File: config.mk
export PLATFORM = ihp-sg13g2
export DESIGN_NAME = note_sequencer_flat
export DESIGN_NICKNAME = d
export VERILOG_FILES = /design/src/rtl/note_seq_if.sv /design/src/rtl/note_sequencer.sv /design/src/flat_wrapper.sv
export SDC_FILE = /design/constraint.sdc
export NUM_CORES = 1
export LEC_CHECK = 0
export BUFFER_PORTS_ARGS = -buffer_cell sg13g2_buf_2
export CAP_MARGIN = 10
export CORE_ASPECT_RATIO = 0.9
export CORE_MARGIN = 20
export CORE_UTILIZATION = 40
export DETAILED_ROUTE_END_ITERATION = 8
export GPL_TIMING_DRIVEN = 0
export MAX_ROUTING_LAYER = Metal4
export PLACE_DENSITY = 0.66
export SYNTH_ARGS = -nofsm -noshare
export SYNTH_HDL_FRONTEND = slang
export SYNTH_SLANG_ARGS = --single-unit
File: constraint.sdc
create_clock -name clk -period 3.7 [get_ports clk]
set_clock_uncertainty 0.1 [all_clocks]
set_input_delay 0.74 -clock clk [delete_from_list [all_inputs] [get_ports clk]]
set_output_delay 0.74 -clock clk [all_outputs]
set_load 0.005 [all_outputs]
File: src/rtl/note_seq_if.sv
// Control/table-write and voice-output bundle between the front end (master) and note_sequencer (slave).
// SEQ_TEMPO_EN adds a run-time tick length input.
interface note_seq_if #(
  parameter int unsigned N_CH   = 8,
  parameter int unsigned DEPTH  = 32,
  parameter int unsigned NOTE_W = 7,
  parameter int unsigned DUR_W  = 4
) ();
  localparam int unsigned AW = (DEPTH > 1) ? $clog2(DEPTH) : 1;
  localparam int unsigned LW = $clog2(DEPTH + 1);

  logic                            start_in;
  logic                            stop_in;
  logic                            loop_in;
  logic [LW-1:0]                   seq_len_in;
  logic                            wr_en;
  logic [AW-1:0]                   wr_addr;
  logic [NOTE_W-1:0]               wr_note;
  logic [DUR_W-1:0]                wr_dur;
  logic                            wr_rest;
`ifdef SEQ_TEMPO_EN
  logic [31:0]                     tick_len_in;
`endif
  logic [N_CH-1:0]                 on_out;
  logic [N_CH-1:0][NOTE_W-1:0]     note_out;
  logic [AW-1:0]                   step_out;
  logic                            busy_out;
  logic                            done_out;

  modport master (
`ifdef SEQ_TEMPO_EN
    output tick_len_in,
`endif
    output start_in, stop_in, loop_in, seq_len_in,
    output wr_en, wr_addr, wr_note, wr_dur, wr_rest,
    input  on_out, note_out, step_out, busy_out, done_out
  );

  modport slave (
`ifdef SEQ_TEMPO_EN
    input  tick_len_in,
`endif
    input  start_in, stop_in, loop_in, seq_len_in,
    input  wr_en, wr_addr, wr_note, wr_dur, wr_rest,
    output on_out, note_out, step_out, busy_out, done_out
  );
endinterface

File: src/rtl/note_sequencer.sv
// Loadable (note, duration, rest) step player feeding N_CH voices round-robin on a tick timebase.
// Optional SEQ_TEMPO_EN: tick length taken from bus.tick_len_in instead of TICK_CYCLES.
module note_sequencer #(
  parameter int unsigned N_CH        = 8,
  parameter int unsigned DEPTH       = 32,
  parameter int unsigned NOTE_W      = 7,
  parameter int unsigned DUR_W       = 4,
  parameter int unsigned TICK_CYCLES = 12_500_000
) (
  input  logic      clk,
  input  logic      rst,
  note_seq_if.slave bus
);
  localparam int unsigned AW = (DEPTH > 1) ? $clog2(DEPTH) : 1;
  localparam int unsigned LW = $clog2(DEPTH + 1);
  localparam int unsigned CW = $clog2(N_CH);
  localparam int unsigned PW = DUR_W + 32;

  typedef struct packed {
    logic              rest;
    logic [DUR_W-1:0]  dur;
    logic [NOTE_W-1:0] note;
  } entry_t;

  typedef enum logic {S_IDLE, S_PLAY} state_t;

  entry_t                      tbl [DEPTH];
  state_t                      state;
  logic                        pend;
  logic [AW-1:0]               idx;
  logic [PW-1:0]               rem;
  logic [LW-1:0]               seq_len_q;
  logic [31:0]                 tick_len_q;
  logic [CW-1:0]               ch_ptr;
  logic [N_CH-1:0]             on_q;
  logic [N_CH-1:0][NOTE_W-1:0] note_q;
  logic [AW-1:0]               step_q;
  logic                        busy_q;
  logic                        done_q;

  logic [31:0]                 tick_src_c;
  logic [31:0]                 tick_use_c;
  logic                        len_ok_c;
  logic                        last_c;
  logic [AW-1:0]               launch_idx_c;
  entry_t                      ent_c;
  logic [DUR_W-1:0]            dur_eff_c;
  logic [PW-1:0]               prod_c;
  logic [CW-1:0]               ch_nxt_c;

  // Table survives reset; only the write strobe changes it.
  always_ff @(posedge clk) begin
    if (bus.wr_en) tbl[bus.wr_addr] <= '{rest: bus.wr_rest, dur: bus.wr_dur, note: bus.wr_note};
  end

`ifdef SEQ_TEMPO_EN
  assign tick_src_c = (bus.tick_len_in == 32'd0) ? 32'd1 : bus.tick_len_in;
`else
  assign tick_src_c = 32'(TICK_CYCLES);
`endif

  // Next-step selection and its length in clk cycles; tick length is resampled on a loop wrap.
  always_comb begin
    len_ok_c     = (bus.seq_len_in != '0) && (bus.seq_len_in <= LW'(DEPTH));
    last_c       = ((LW'(idx) + LW'(1)) == seq_len_q);
    launch_idx_c = (pend || last_c) ? '0 : idx + AW'(1);
    tick_use_c   = (!pend && last_c) ? tick_src_c : tick_len_q;
    ent_c        = tbl[launch_idx_c];
    dur_eff_c    = (ent_c.dur == '0) ? DUR_W'(1) : ent_c.dur;
    prod_c       = PW'(dur_eff_c) * PW'(tick_use_c);
    ch_nxt_c     = (ch_ptr == CW'(N_CH - 1)) ? '0 : ch_ptr + CW'(1);
  end

  always_ff @(posedge clk or posedge rst) begin
    if (rst) begin
      state      <= S_IDLE;
      pend       <= 1'b0;
      idx        <= '0;
      rem        <= '0;
      seq_len_q  <= '0;
      tick_len_q <= 32'(TICK_CYCLES);
      ch_ptr     <= '0;
      on_q       <= '0;
      note_q     <= '0;
      step_q     <= '0;
      busy_q     <= 1'b0;
      done_q     <= 1'b0;
    end else begin
      done_q <= 1'b0;
      case (state)
        S_IDLE: begin
          if (!bus.stop_in && bus.start_in && len_ok_c) begin
            state      <= S_PLAY;
            busy_q     <= 1'b1;
            pend       <= 1'b1;
            seq_len_q  <= bus.seq_len_in;
            tick_len_q <= tick_src_c;
            ch_ptr     <= '0;
            on_q       <= '0;
          end
        end
        S_PLAY: begin
          if (bus.stop_in) begin
            state  <= S_IDLE;
            busy_q <= 1'b0;
            pend   <= 1'b0;
            on_q   <= '0;
          end else if (bus.start_in && len_ok_c) begin
            pend       <= 1'b1;
            seq_len_q  <= bus.seq_len_in;
            tick_len_q <= tick_src_c;
            ch_ptr     <= '0;
            on_q       <= '0;
          end else if (pend || rem == '0) begin
            if (!pend && last_c && !bus.loop_in) begin
              state  <= S_IDLE;
              busy_q <= 1'b0;
              on_q   <= '0;
              done_q <= 1'b1;
            end else begin
              // Launch: the gate moves to ch_ptr, or all gates drop for a rest.
              pend       <= 1'b0;
              tick_len_q <= tick_use_c;
              idx        <= launch_idx_c;
              step_q     <= launch_idx_c;
              rem        <= prod_c - PW'(1);
              if (ent_c.rest) begin
                on_q <= '0;
              end else begin
                on_q           <= N_CH'(1) << ch_ptr;
                note_q[ch_ptr] <= ent_c.note;
                ch_ptr         <= ch_nxt_c;
              end
            end
          end else begin
            rem <= rem - PW'(1);
          end
        end
        default: state <= S_IDLE;
      endcase
    end
  end

  assign bus.on_out   = on_q;
  assign bus.note_out = note_q;
  assign bus.step_out = step_q;
  assign bus.busy_out = busy_q;
  assign bus.done_out = done_q;
endmodule

File: src/flat_wrapper.sv
// flat-port wrapper written by rule: the top's interface ports become plain ports
module note_sequencer_flat 
#(
  parameter int unsigned N_CH        = 8,
  parameter int unsigned DEPTH       = 32,
  parameter int unsigned NOTE_W      = 7,
  parameter int unsigned DUR_W       = 4,
  parameter int unsigned TICK_CYCLES = 12_500_000
)
  (clk, rst, bus_start_in, bus_stop_in, bus_loop_in, bus_seq_len_in, bus_wr_en, bus_wr_addr, bus_wr_note, bus_wr_dur, bus_wr_rest, bus_on_out, bus_note_out, bus_step_out, bus_busy_out, bus_done_out);
  note_seq_if #(.N_CH(N_CH), .DEPTH(DEPTH), .NOTE_W(NOTE_W), .DUR_W(DUR_W)) bus_i ();
  input  logic clk;
  input  logic rst;
  input wire logic [$bits(bus_i.start_in)-1:0] bus_start_in;
  input wire logic [$bits(bus_i.stop_in)-1:0] bus_stop_in;
  input wire logic [$bits(bus_i.loop_in)-1:0] bus_loop_in;
  input wire logic [$bits(bus_i.seq_len_in)-1:0] bus_seq_len_in;
  input wire logic [$bits(bus_i.wr_en)-1:0] bus_wr_en;
  input wire logic [$bits(bus_i.wr_addr)-1:0] bus_wr_addr;
  input wire logic [$bits(bus_i.wr_note)-1:0] bus_wr_note;
  input wire logic [$bits(bus_i.wr_dur)-1:0] bus_wr_dur;
  input wire logic [$bits(bus_i.wr_rest)-1:0] bus_wr_rest;
  output wire logic [$bits(bus_i.on_out)-1:0] bus_on_out;
  output wire logic [$bits(bus_i.note_out)-1:0] bus_note_out;
  output wire logic [$bits(bus_i.step_out)-1:0] bus_step_out;
  output wire logic [$bits(bus_i.busy_out)-1:0] bus_busy_out;
  output wire logic [$bits(bus_i.done_out)-1:0] bus_done_out;
  assign bus_i.start_in = bus_start_in;
  assign bus_i.stop_in = bus_stop_in;
  assign bus_i.loop_in = bus_loop_in;
  assign bus_i.seq_len_in = bus_seq_len_in;
  assign bus_i.wr_en = bus_wr_en;
  assign bus_i.wr_addr = bus_wr_addr;
  assign bus_i.wr_note = bus_wr_note;
  assign bus_i.wr_dur = bus_wr_dur;
  assign bus_i.wr_rest = bus_wr_rest;
  assign bus_on_out = bus_i.on_out;
  assign bus_note_out = bus_i.note_out;
  assign bus_step_out = bus_i.step_out;
  assign bus_busy_out = bus_i.busy_out;
  assign bus_done_out = bus_i.done_out;
  note_sequencer #(.N_CH(N_CH), .DEPTH(DEPTH), .NOTE_W(NOTE_W), .DUR_W(DUR_W), .TICK_CYCLES(TICK_CYCLES)) u_core (.clk(clk), .rst(rst), .bus(bus_i));
endmodule
# After elaboration in Yosys (flattened, before gate mapping)
# Memory sizes are Yosys's and may differ from the RTL's.
# Index checks and enable logic that the tools add are counted.
[word_totals] register_bits=150 latchBits=0 mem_bits_rw=384 mem_bits_ro=0 word_cells=129 mem_count=1
[memory_table] memory="u_core.tbl" depth=32 word_bits=12 rd=1 rd_clocked_by_memory_dff=0 write_ports=1 line_no="note_sequencer.sv:27" source="entry_t tbl [DEPTH];"
[classes] addsub=5 multipliers=1 div=0 magnitude_cmp=3 n_eq_ne=14 n_shift=1 muxes=57 bitwise=5 reduce_logical=24
[op_table] op="32-bit 2-to-1 mux" count=6
[op_table] op="36-bit 2-to-1 mux" count=2
[op_table] op="36-bit by 1-bit subtractor with 36-bit output, second input constant" count=2
[op_table] op="32-bit one-hot mux with 2 select lines" count=1
[op_table] op="56-bit bitwise mux" count=1
[op_table] op="8-bit 2-to-1 mux" count=6
[op_table] op="36-bit logical NOT" count=1
[op_table] op="4-bit by 32-bit multiplier with 36-bit output" count=1
[op_table] op="7-bit demux with 3-bit select" count=1
[op_table] op="1-bit 2-to-1 mux" count=21
[op_table] op="3-bit 2-to-1 mux" count=7
[op_table] op="6-bit 2-to-1 mux" count=3
[op_table] op="3-bit != test, second input constant" count=6
[op_table] op="8-bit one-hot mux with 2 select lines" count=1
[op_table] op="6-bit one-hot mux with 2 select lines" count=1
[op_table] op="4-bit AND reduction" count=3
[op_table] op="5-bit AND reduction" count=2
[op_table] op="4-bit != test, second input constant" count=2
[op_table] op="1-bit by 3-bit << shifter with 8-bit output, first input constant" count=1
[op_table] op="1-bit logical AND" count=7
[op_table] op="7-bit 2-to-1 mux" count=1
[op_table] op="5-bit by 1-bit adder with 6-bit output, second input constant" count=1
[op_table] op="6-bit == test" count=1
[op_table] op="6-bit less-or-equal comparator, second input constant" count=1
[op_table] op="19 further kinds" count=31

# Longest topological paths before layout
# Gate-level depths: netlist of run 1.
# An unclocked memory read counts as a cell.
[depth] ltp_word=11 depth_mapped=36 depth_no_buf=23

# Worst setup path after synthesis of run 1
# No wires, ideal clock.
[synth_timing] kind="register to register" from="reg u_core.idx[2]" to="reg u_core.rem[30]" arrival_ns=3.757 required_time_ns=3.477 path_slack_ns=-0.280 stages_incl_launch_ff=33 path_buffers=9 period_less_slack_ns=3.980 cell_sequence="dfrbpq_1 > buf_16 > nand4_1 > buf_4 > or3_1 > buf_1 > and4_1 > buf_8 > a21o_2 > buf_8 > a21o_1 > a221oi_1 > buf_2 > or2_2 > buf_8 > buf_8 > buf_8 > a21oi_1 > o21ai_1 > nand3_1 > xor2_1 > xnor2_1 > a221oi_1 > or4_1 > a221oi_1 > or2_1 > a21oi_2 > a221oi_1 > a21oi_2 > a21o_1 > o21ai_1 > xor2_1 > o21ai_1"
[synth_between] elab_chain_len=11
[synth_rtl] item="start, declared" line_no="note_sequencer.sv:30" source="logic [AW-1:0] idx;"
[synth_rtl] item="start signal, assigned" line_no="note_sequencer.sv:124" source="idx <= launch_idx_c;"
[synth_rtl] item="5-bit by 1-bit adder with 6-bit output" line_no="note_sequencer.sv:65" source="last_c = ((LW'(idx) + LW'(1)) == seq_len_q);"
[synth_rtl] item="6-bit == test" line_no="note_sequencer.sv:65"
[synth_rtl] item="1-bit logical OR" line_no="note_sequencer.sv:66" source="launch_idx_c = (pend || last_c) ? '0 : idx + AW'(1);"
[synth_rtl] item="5-bit 2-to-1 mux" line_no="note_sequencer.sv:66"
[synth_rtl] item="memory 32 x 12 bit"
[synth_rtl] item="4-bit logical NOT" line_no="note_sequencer.sv:69" source="dur_eff_c = (ent_c.dur == '0) ? DUR_W'(1) : ent_c.dur;"
[synth_rtl] item="4-bit 2-to-1 mux" line_no="note_sequencer.sv:69"
[synth_rtl] item="4-bit by 32-bit multiplier with 36-bit output" line_no="note_sequencer.sv:70" source="prod_c = PW'(dur_eff_c) * PW'(tick_use_c);"
[synth_rtl] item="36-bit by 1-bit subtractor with 36-bit output" line_no="note_sequencer.sv:126" source="rem <= prod_c - PW'(1);"
[synth_rtl] item="36-bit 2-to-1 mux" line_no="note_sequencer.sv:115" source="if (!pend && last_c && !bus.loop_in) begin"
[synth_rtl] item="36-bit 2-to-1 mux" line_no="note_sequencer.sv:114" source="end else if (pend || rem == '0) begin"
[synth_rtl] item="end signal, assigned" line_no="note_sequencer.sv:126"
[synth_rtl] item="end signal, assigned" line_no="note_sequencer.sv:136" source="rem <= rem - PW'(1);"
[synth_rtl] item="end, declared" line_no="note_sequencer.sv:31" source="logic [PW-1:0] rem;"
# Several ways; a longest one is shown, not always the timed one. The select of a mux whose other input is x is not followed.
# A chain may end at the register's enable or synchronous reset.

# Worst setup path in the final report of run 1
[layout_timing] from="reg u_core.idx[0]" to="reg u_core.rem[6]"
# Same word-level chain as after synthesis.

==> run_results.csv, run 1 <==
group,metric,value,unit
pwr,vdd_drop_max,27500,uV
sta,hold_violations,0,
logic_synthesis,ys_seq_elements,534,
pwr,power.density,371,nW/um^2
cts,clk_pin_slew,30,ps
sta,setup_viol,143,
sta,max_slew_margin,65.9,%
worst_setup_path,cp.buffers_inverters,28,
logic_synthesis,ys_seq_area_share,42.7,%
logic_synthesis,synthTopCellsByArea,"dfrbpq_1, mux2_1, o21ai_1",
floorplan,fp.dieW,453,um
global_routing,grt_pass1_vias,32100,
final_layout,nNetsFinal,4990,
sta,fmax,206,MHz
worst_setup_path,cpMaxStageDelayCell,"dfrbpq_2",
final_layout,most-common-layout-cells,"buf_1, dfrbpq_1, mux2_1, tiehi, o21ai_1",
worst_setup_path,cp_max_fo,5,
final_layout,multi_input_area,31200,um^2
cts,clock_sinks,534,
global_routing,grt.overflow.total,0,
worst_setup_path,arrival,4970,ps
worst_hold_path,hold_class,"register to register",
worst_setup_path,cp.required,3810,ps
cts,cts_made_buffers,84,
floorplan,fp-row-count,97,
detailed_routing,wl_metal3,90400,um
sta,drv_slew,0,
detailed_routing,wl_per_cell,37.8,um
sta,timing.final.ws_setup,-1160,ps
sta,tightest_slew,856,ps
placed_design,place_hpwl,139000,um
pwr,total_power,29.6,mW
worst_setup_path,ff2ff_path_depth,44,
detailed_routing,drc_errors,0,
sta,drv_fanout,1,
logic_synthesis,yosysTopAreaCell,"dfrbpq_1",
final_layout,drive_gt1_share,15.9,%
run_status,status,"complete, but fails checks",
final_layout,final_common_cell,"buf_1",
final_layout,area_delta_synth_final,30.1,%
floorplan,die_y,411,um
final_layout,n_antenna_cell,0,
detailed_routing,postRouteWirelength,188000,um
sta,fin_crit_sh,131,%
cts,clock_path_buffers,3,
logic_synthesis,synth.distinct_cells,43,
floorplan,num_tap_cells,0,
placed_design,portBuffers,83,
final_layout,regArea,26200,um^2
placed_design,place_congestion,0.636,
pwr,leakage,5110,nW
run_status,violations,"fanout limit, setup timing",
floorplan,die_area,186000,um^2
placed_design,dpl_worst_slack,-3740,ps
flow_run,max_cap_violations,0,
floorplan,io_pins,100,
logic_synthesis,syn_area,61300,um^2
logic_synthesis,synth-main-ff-cell,"dfrbpq_1",
global_routing,grt_usage,17.1,%
worst_setup_path,critPathLaunchType,"register",
detailed_routing,drtIter0Drc,3003,
worst_hold_path,holdPathStages,1,
global_routing,grt_start_max_net_pins,17,
final_layout,nFillCells,8052,
worst_setup_path,crit_top_cell,"buf_1",
logic_synthesis,ys.warnings.count,1,
detailed_routing,postRouteAntennaNets,0,
global_routing,antenna_found_initial,0,
worst_setup_path,max_stage_delay,240,ps
detailed_routing,viasPerCell,6.73,
logic_synthesis,netlist.area_leader.share,42.7,%
cts,clk_latency,340,ps
logic_synthesis,syn_avg_cell_area,16.8,um^2
detailed_routing,wl_metal4,15400,um
cts,cts_tree,"done",
worst_setup_path,startpoint,"u_core.idx[0]",
worst_setup_path,r2r_start,"u_core.idx[0]",
worst_hold_path,hold_start,"u_core.tick_len_q[24]",
sta,timing.hold.ws,181,ps
floorplan,core,151000,um^2
detailed_routing,via_count,33500,
logic_synthesis,postSynthCellCount,3657,
worst_setup_path,crit_family,"buffers and inverters",
floorplan,start_util,40.6,%
global_routing,grt_pass1_wl,263000,um
worst_setup_path,cp.depth,44,
cts,cts-root-buf,"buf_16",
cts,htree_levels,4,
worst_setup_path,critPathCaptureType,"register",
sta,finalCriticalPeriod,4860,ps
sta,rsz0062_at_grt,"yes",
detailed_routing,first_pass_iters,5,
worst_setup_path,critical_path_class,"register to register",
detailed_routing,wl_metal2,82300,um
-- logic make-up (layout without fill, tap and decap cells) --
| family | after synthesis | after routing | share of synthesized area, % |
|---|---|---|---|
| other | 1 | 384 | 0.0118 |
| AND/OR/NAND/NOR | 1145 | 1145 | 16.0 |
| flip-flops | 534 | 534 | 42.7 |
| buffers and inverters | 529 | 1462 | 7.75 |
| multiplexers | 554 | 554 | 17.6 |
| XOR/XNOR | 150 | 150 | 3.55 |
| AO/OA/AOI/OAI | 744 | 744 | 12.4 |
-- worst register-to-register path, delay by kind of cell (launching register included) --
family,cells,stage delay (ps)
flops,1,240
xor+xnor,2,350
simple gates,5,830
compound gates,9,1070
buf+inv,28,2180
-- through the flow --
step | area (um^2) | utilization [%] | setup TNS, ps | cells
6_report | 79800 | 52.8 | -101290 | 4973
5_1_grt | 79800 | 52.8 | -129550 | 4973
4_1_cts | 77700 | 51.4 | -63130 | 4877
3_5_place_dp | 67100 | 44.4 | -266610 | 4408
3_3_place_gp | 65000 | 43.0 | -283400 | 4123
2_1_floorplan | 64300 | - | -3800 | 4040
-- where the power goes --
part / switching [mW] / internal, mW
clock: 1.93 / 3.80
sequential: 0.421 / 9.21
combinational: 7.46 / 6.74
total: 9.81 / 19.8
-- cell type report --
type	count	share of cell area [%]
tie	384	3.49
multi-input combinational	2593	39.1
buffer	412	6.45
clock inverter	1	0.00910
timing repair buffer	872	12.1
sequential	534	32.8
clock buffer	97	5.52
inverter	80	0.562
-- final timing paths --
kind                                    endpoint  slack, ps
min in group asynchronous  u_core.tick_len_q[30]       1040
max in group asynchronous          u_core.rem[7]       1520
setup reg to reg                   u_core.rem[6]      -1160
setup / recovery                   u_core.rem[6]      -1160
hold reg to reg            u_core.tick_len_q[24]        180
hold / removal             u_core.tick_len_q[24]        180
-- synthesized netlist by cell type (all sizes together), types with 60 or more instances --
cell,count
xnor2,102
a221oi,86
nor3,82
nand3,118
buf,449
dfrbpq,534
a21oi,205
o21ai,299
a22oi,99
inv,80
nor2,311
nand2,291
mux2,518
and2,60
-- per-layer routing --
metal | GRT usage [%] | share of wire [%] | up-vias
Metal5 | - | 0 | -
Metal4 | 0.491 | 8.2 | 0
Metal1 | - | - | 15500
Metal2 | 27.5 | 44 | 15800
Metal3 | 22.2 | 48 | 2151
-- sequential cells by signal, summed over array words and instances, names as in the netlist --
register             cells
u_core.bus.note_out     56
u_core.state             1
u_core.bus.busy_out      1
u_core.idx               5
u_core.tick_len_q       32
u_core.rem              36
u_core.seq_len_q         6
u_core.tbl             384
u_core.pend              1
u_core.bus.on_out        8
u_core.ch_ptr            3
u_core.bus.done_out      1
-- timing repair --
action / CTS / global route
resized for setup: 538 / 174
hold buffers: 0 / 0
endpoints found under the setup margin: 143 / 143
pin swaps: 241 / 160
setup buffers: 409 / 141
Power figures use the tool's default switching activity.
==> run 2: changes to the inputs <==
--- a/config.mk
+++ b/config.mk
@@ -5,15 +5,16 @@
 export SDC_FILE = /design/constraint.sdc
 export NUM_CORES = 1
 export LEC_CHECK = 0
-export BUFFER_PORTS_ARGS = -buffer_cell sg13g2_buf_2
 export CAP_MARGIN = 10
 export CORE_ASPECT_RATIO = 0.9
 export CORE_MARGIN = 20
 export CORE_UTILIZATION = 40
 export DETAILED_ROUTE_END_ITERATION = 8
+export DONT_BUFFER_PORTS = 1
 export GPL_TIMING_DRIVEN = 0
 export MAX_ROUTING_LAYER = Metal4
 export PLACE_DENSITY = 0.66
+export RECOVER_POWER = 100
 export SYNTH_ARGS = -nofsm -noshare
 export SYNTH_HDL_FRONTEND = slang
 export SYNTH_SLANG_ARGS = --single-unit
==> run 2 against run 1 <==
The flow still finishes with violations (fanout limit, setup timing); first-iteration DRC count fell by 11%; clock power hardly changed; maximum frequency is 0.98% higher; power shrank 4.6%; global-route usage fell by 0.41 points; cell area is 3.3% lower; via count is 4.0% lower; critical path type unchanged; critical endpoint is now u_core.rem[28].
==> run_results.csv, run 2 (synthesized netlist as in run 1, its figures left out) <==
group,metric,value,unit
pwr,leakage,5210,nW
floorplan,start_util,40.6,%
cts,clk_latency,350,ps
worst_setup_path,max_stage_delay,270,ps
pwr,vdd_drop_max,21300,uV
detailed_routing,top_layer_used,"Metal4",
detailed_routing,wl_metal2,81600,um
detailed_routing,viasPerCell,6.80,
worst_setup_path,cpMaxStageDelayCell,"or4_1",
pwr,total_power,28.2,mW
detailed_routing,wl_metal3,88400,um
sta,finalCriticalPeriod,4820,ps
sta,tightest_slew,733,ps
cts,cts_tree,"done",
cts,clock_path_buffers,3,
final_layout,drive_gt1_share,14.0,%
cts,cts_made_buffers,84,
detailed_routing,postRouteAntennaNets,0,
final_layout,nFillCells,8309,
cts,clock_sinks,534,
worst_setup_path,critical_path_class,"register to register",
floorplan,num_tap_cells,0,
detailed_routing,wl_per_cell,38.6,um
placed_design,place_congestion,0.639,
floorplan,die_y,411,um
worst_setup_path,critPathLaunchType,"register",
final_layout,nNetsFinal,4738,
floorplan,fp-row-count,97,
sta,drv_slew,0,
final_layout,final_common_cell,"buf_1",
floorplan,fp.dieW,453,um
sta,rsz0062_at_grt,"yes",
run_status,violations,"fanout limit, setup timing",
sta,fin_crit_sh,130,%
cts,clk_pin_slew,30,ps
global_routing,grt_usage,16.7,%
detailed_routing,via_count,32100,
detailed_routing,postRouteWirelength,182000,um
detailed_routing,first_pass_iters,7,
cts,htree_levels,4,
sta,hold_violations,0,
final_layout,n_antenna_cell,0,
floorplan,io_pins,100,
global_routing,grt_pass1_vias,31300,
sta,fmax,208,MHz
worst_setup_path,crit_top_cell,"buf_4",
sta,max_slew_margin,70.8,%
detailed_routing,drtIter0Drc,2663,
run_status,status,"complete, but fails checks",
floorplan,core,151000,um^2
detailed_routing,wl_metal4,12300,um
sta,drv_fanout,1,
flow_run,max_cap_violations,0,
sta,timing.final.ws_setup,-1120,ps
global_routing,grt.overflow.total,0,
cts,cts_hold_buf,0,
final_layout,area_delta_synth_final,25.8,%
worst_setup_path,cp.required,3820,ps
placed_design,portBuffers,0,
sta,timing.hold.ws,182,ps
placed_design,place_hpwl,140000,um
sta,setup_viol,140,
global_routing,antenna_found_initial,0,
floorplan,die_area,186000,um^2
worst_setup_path,arrival,4930,ps
cts,cts-root-buf,"buf_16",
final_layout,max_flop_register,"u_core.tbl",
global_routing,grt_pass1_wl,256000,um
sta,fin_setup_tns,-72520,ps
worst_setup_path,critPathCaptureType,"register",
final_layout,largest_reg_flops,384,
worst_hold_path,hold_class,"register to register",
detailed_routing,drc_errors,0,
final_layout,most-common-layout-cells,"buf_1, dfrbpq_1, mux2_1, tiehi, o21ai_1",
pwr,power.density,366,nW/um^2
global_routing,grt_start_max_net_pins,17,
worst_setup_path,cp_max_fo,8,
run 2: what timing repair did:
| item | 4_1_cts | 5_1_grt |
|---|---|---|
| cloned | 0 | 0 |
| setup buffers | 216 | 151 |
| pin swaps | 177 | 177 |
| endpoints found under the setup margin | 143 | 143 |
| gates resized for setup | 429 | 232 |
run 2: metrics by stage:
stage	cell area, um^2	util (%)	setup WS [ps]	std cells
final	77100	51.0	-1120	4722
after global routing	77100	51.0	-1320	4722
after CTS	74500	49.3	-913	4619
after detailed placement	66300	43.9	-3760	4323
after global placement	64300	42.5	-1350	4040
after floorplan	64300	-	-221	4040
run 2: where the power goes:
part           total (mW)  switching (mW)  internal (mW)
registers            9.65           0.436           9.21
clock network        5.73            1.92           3.80
logic                12.8            6.84           5.98
run 2: cell type report:
cell class / instances / area (um^2) / area share, %
multi-input combinational: 2593 / 31100 / 40.3
sequential: 534 / 26200 / 33.9
timing repair buffer: 612 / 7210 / 9.35
buffer: 420 / 5050 / 6.55
clock buffer: 97 / 4400 / 5.70
tie: 384 / 2790 / 3.61
inverter: 80 / 446 / 0.579
clock inverter: 2 / 10.9 / 0.0141
run 2: metal layers:
layer,vias to the layer above,track usage (%)
Metal1,15000,-
Metal2,15400,26.9
Metal3,1785,21.8
Metal4,0,0.336
Metal5,-,-
run 2: worst max-delay path: cells and delay by family (launching register included):
kind / cells / cell delay, ps
simple gates: 6 / 940
buf+inv: 10 / 1100
compound gates: 10 / 1450
flops: 1 / 250
xor+xnor: 5 / 850
run 2: final timing paths:
check / start / endpoint / slack, ps / cells after the start
max in group asynchronous: rst / u_core.bus.note_out[1] / 1170 / 8
min in group asynchronous: rst / u_core.rem[34] / 930 / 3
min: u_core.tick_len_q[25] / u_core.tick_len_q[25] / 180 / 1
max: u_core.idx[1] / u_core.rem[28] / -1120 / 31
max reg2reg: u_core.idx[1] / u_core.rem[28] / -1120 / 31
min reg2reg: u_core.tick_len_q[25] / u_core.tick_len_q[25] / 180 / 1
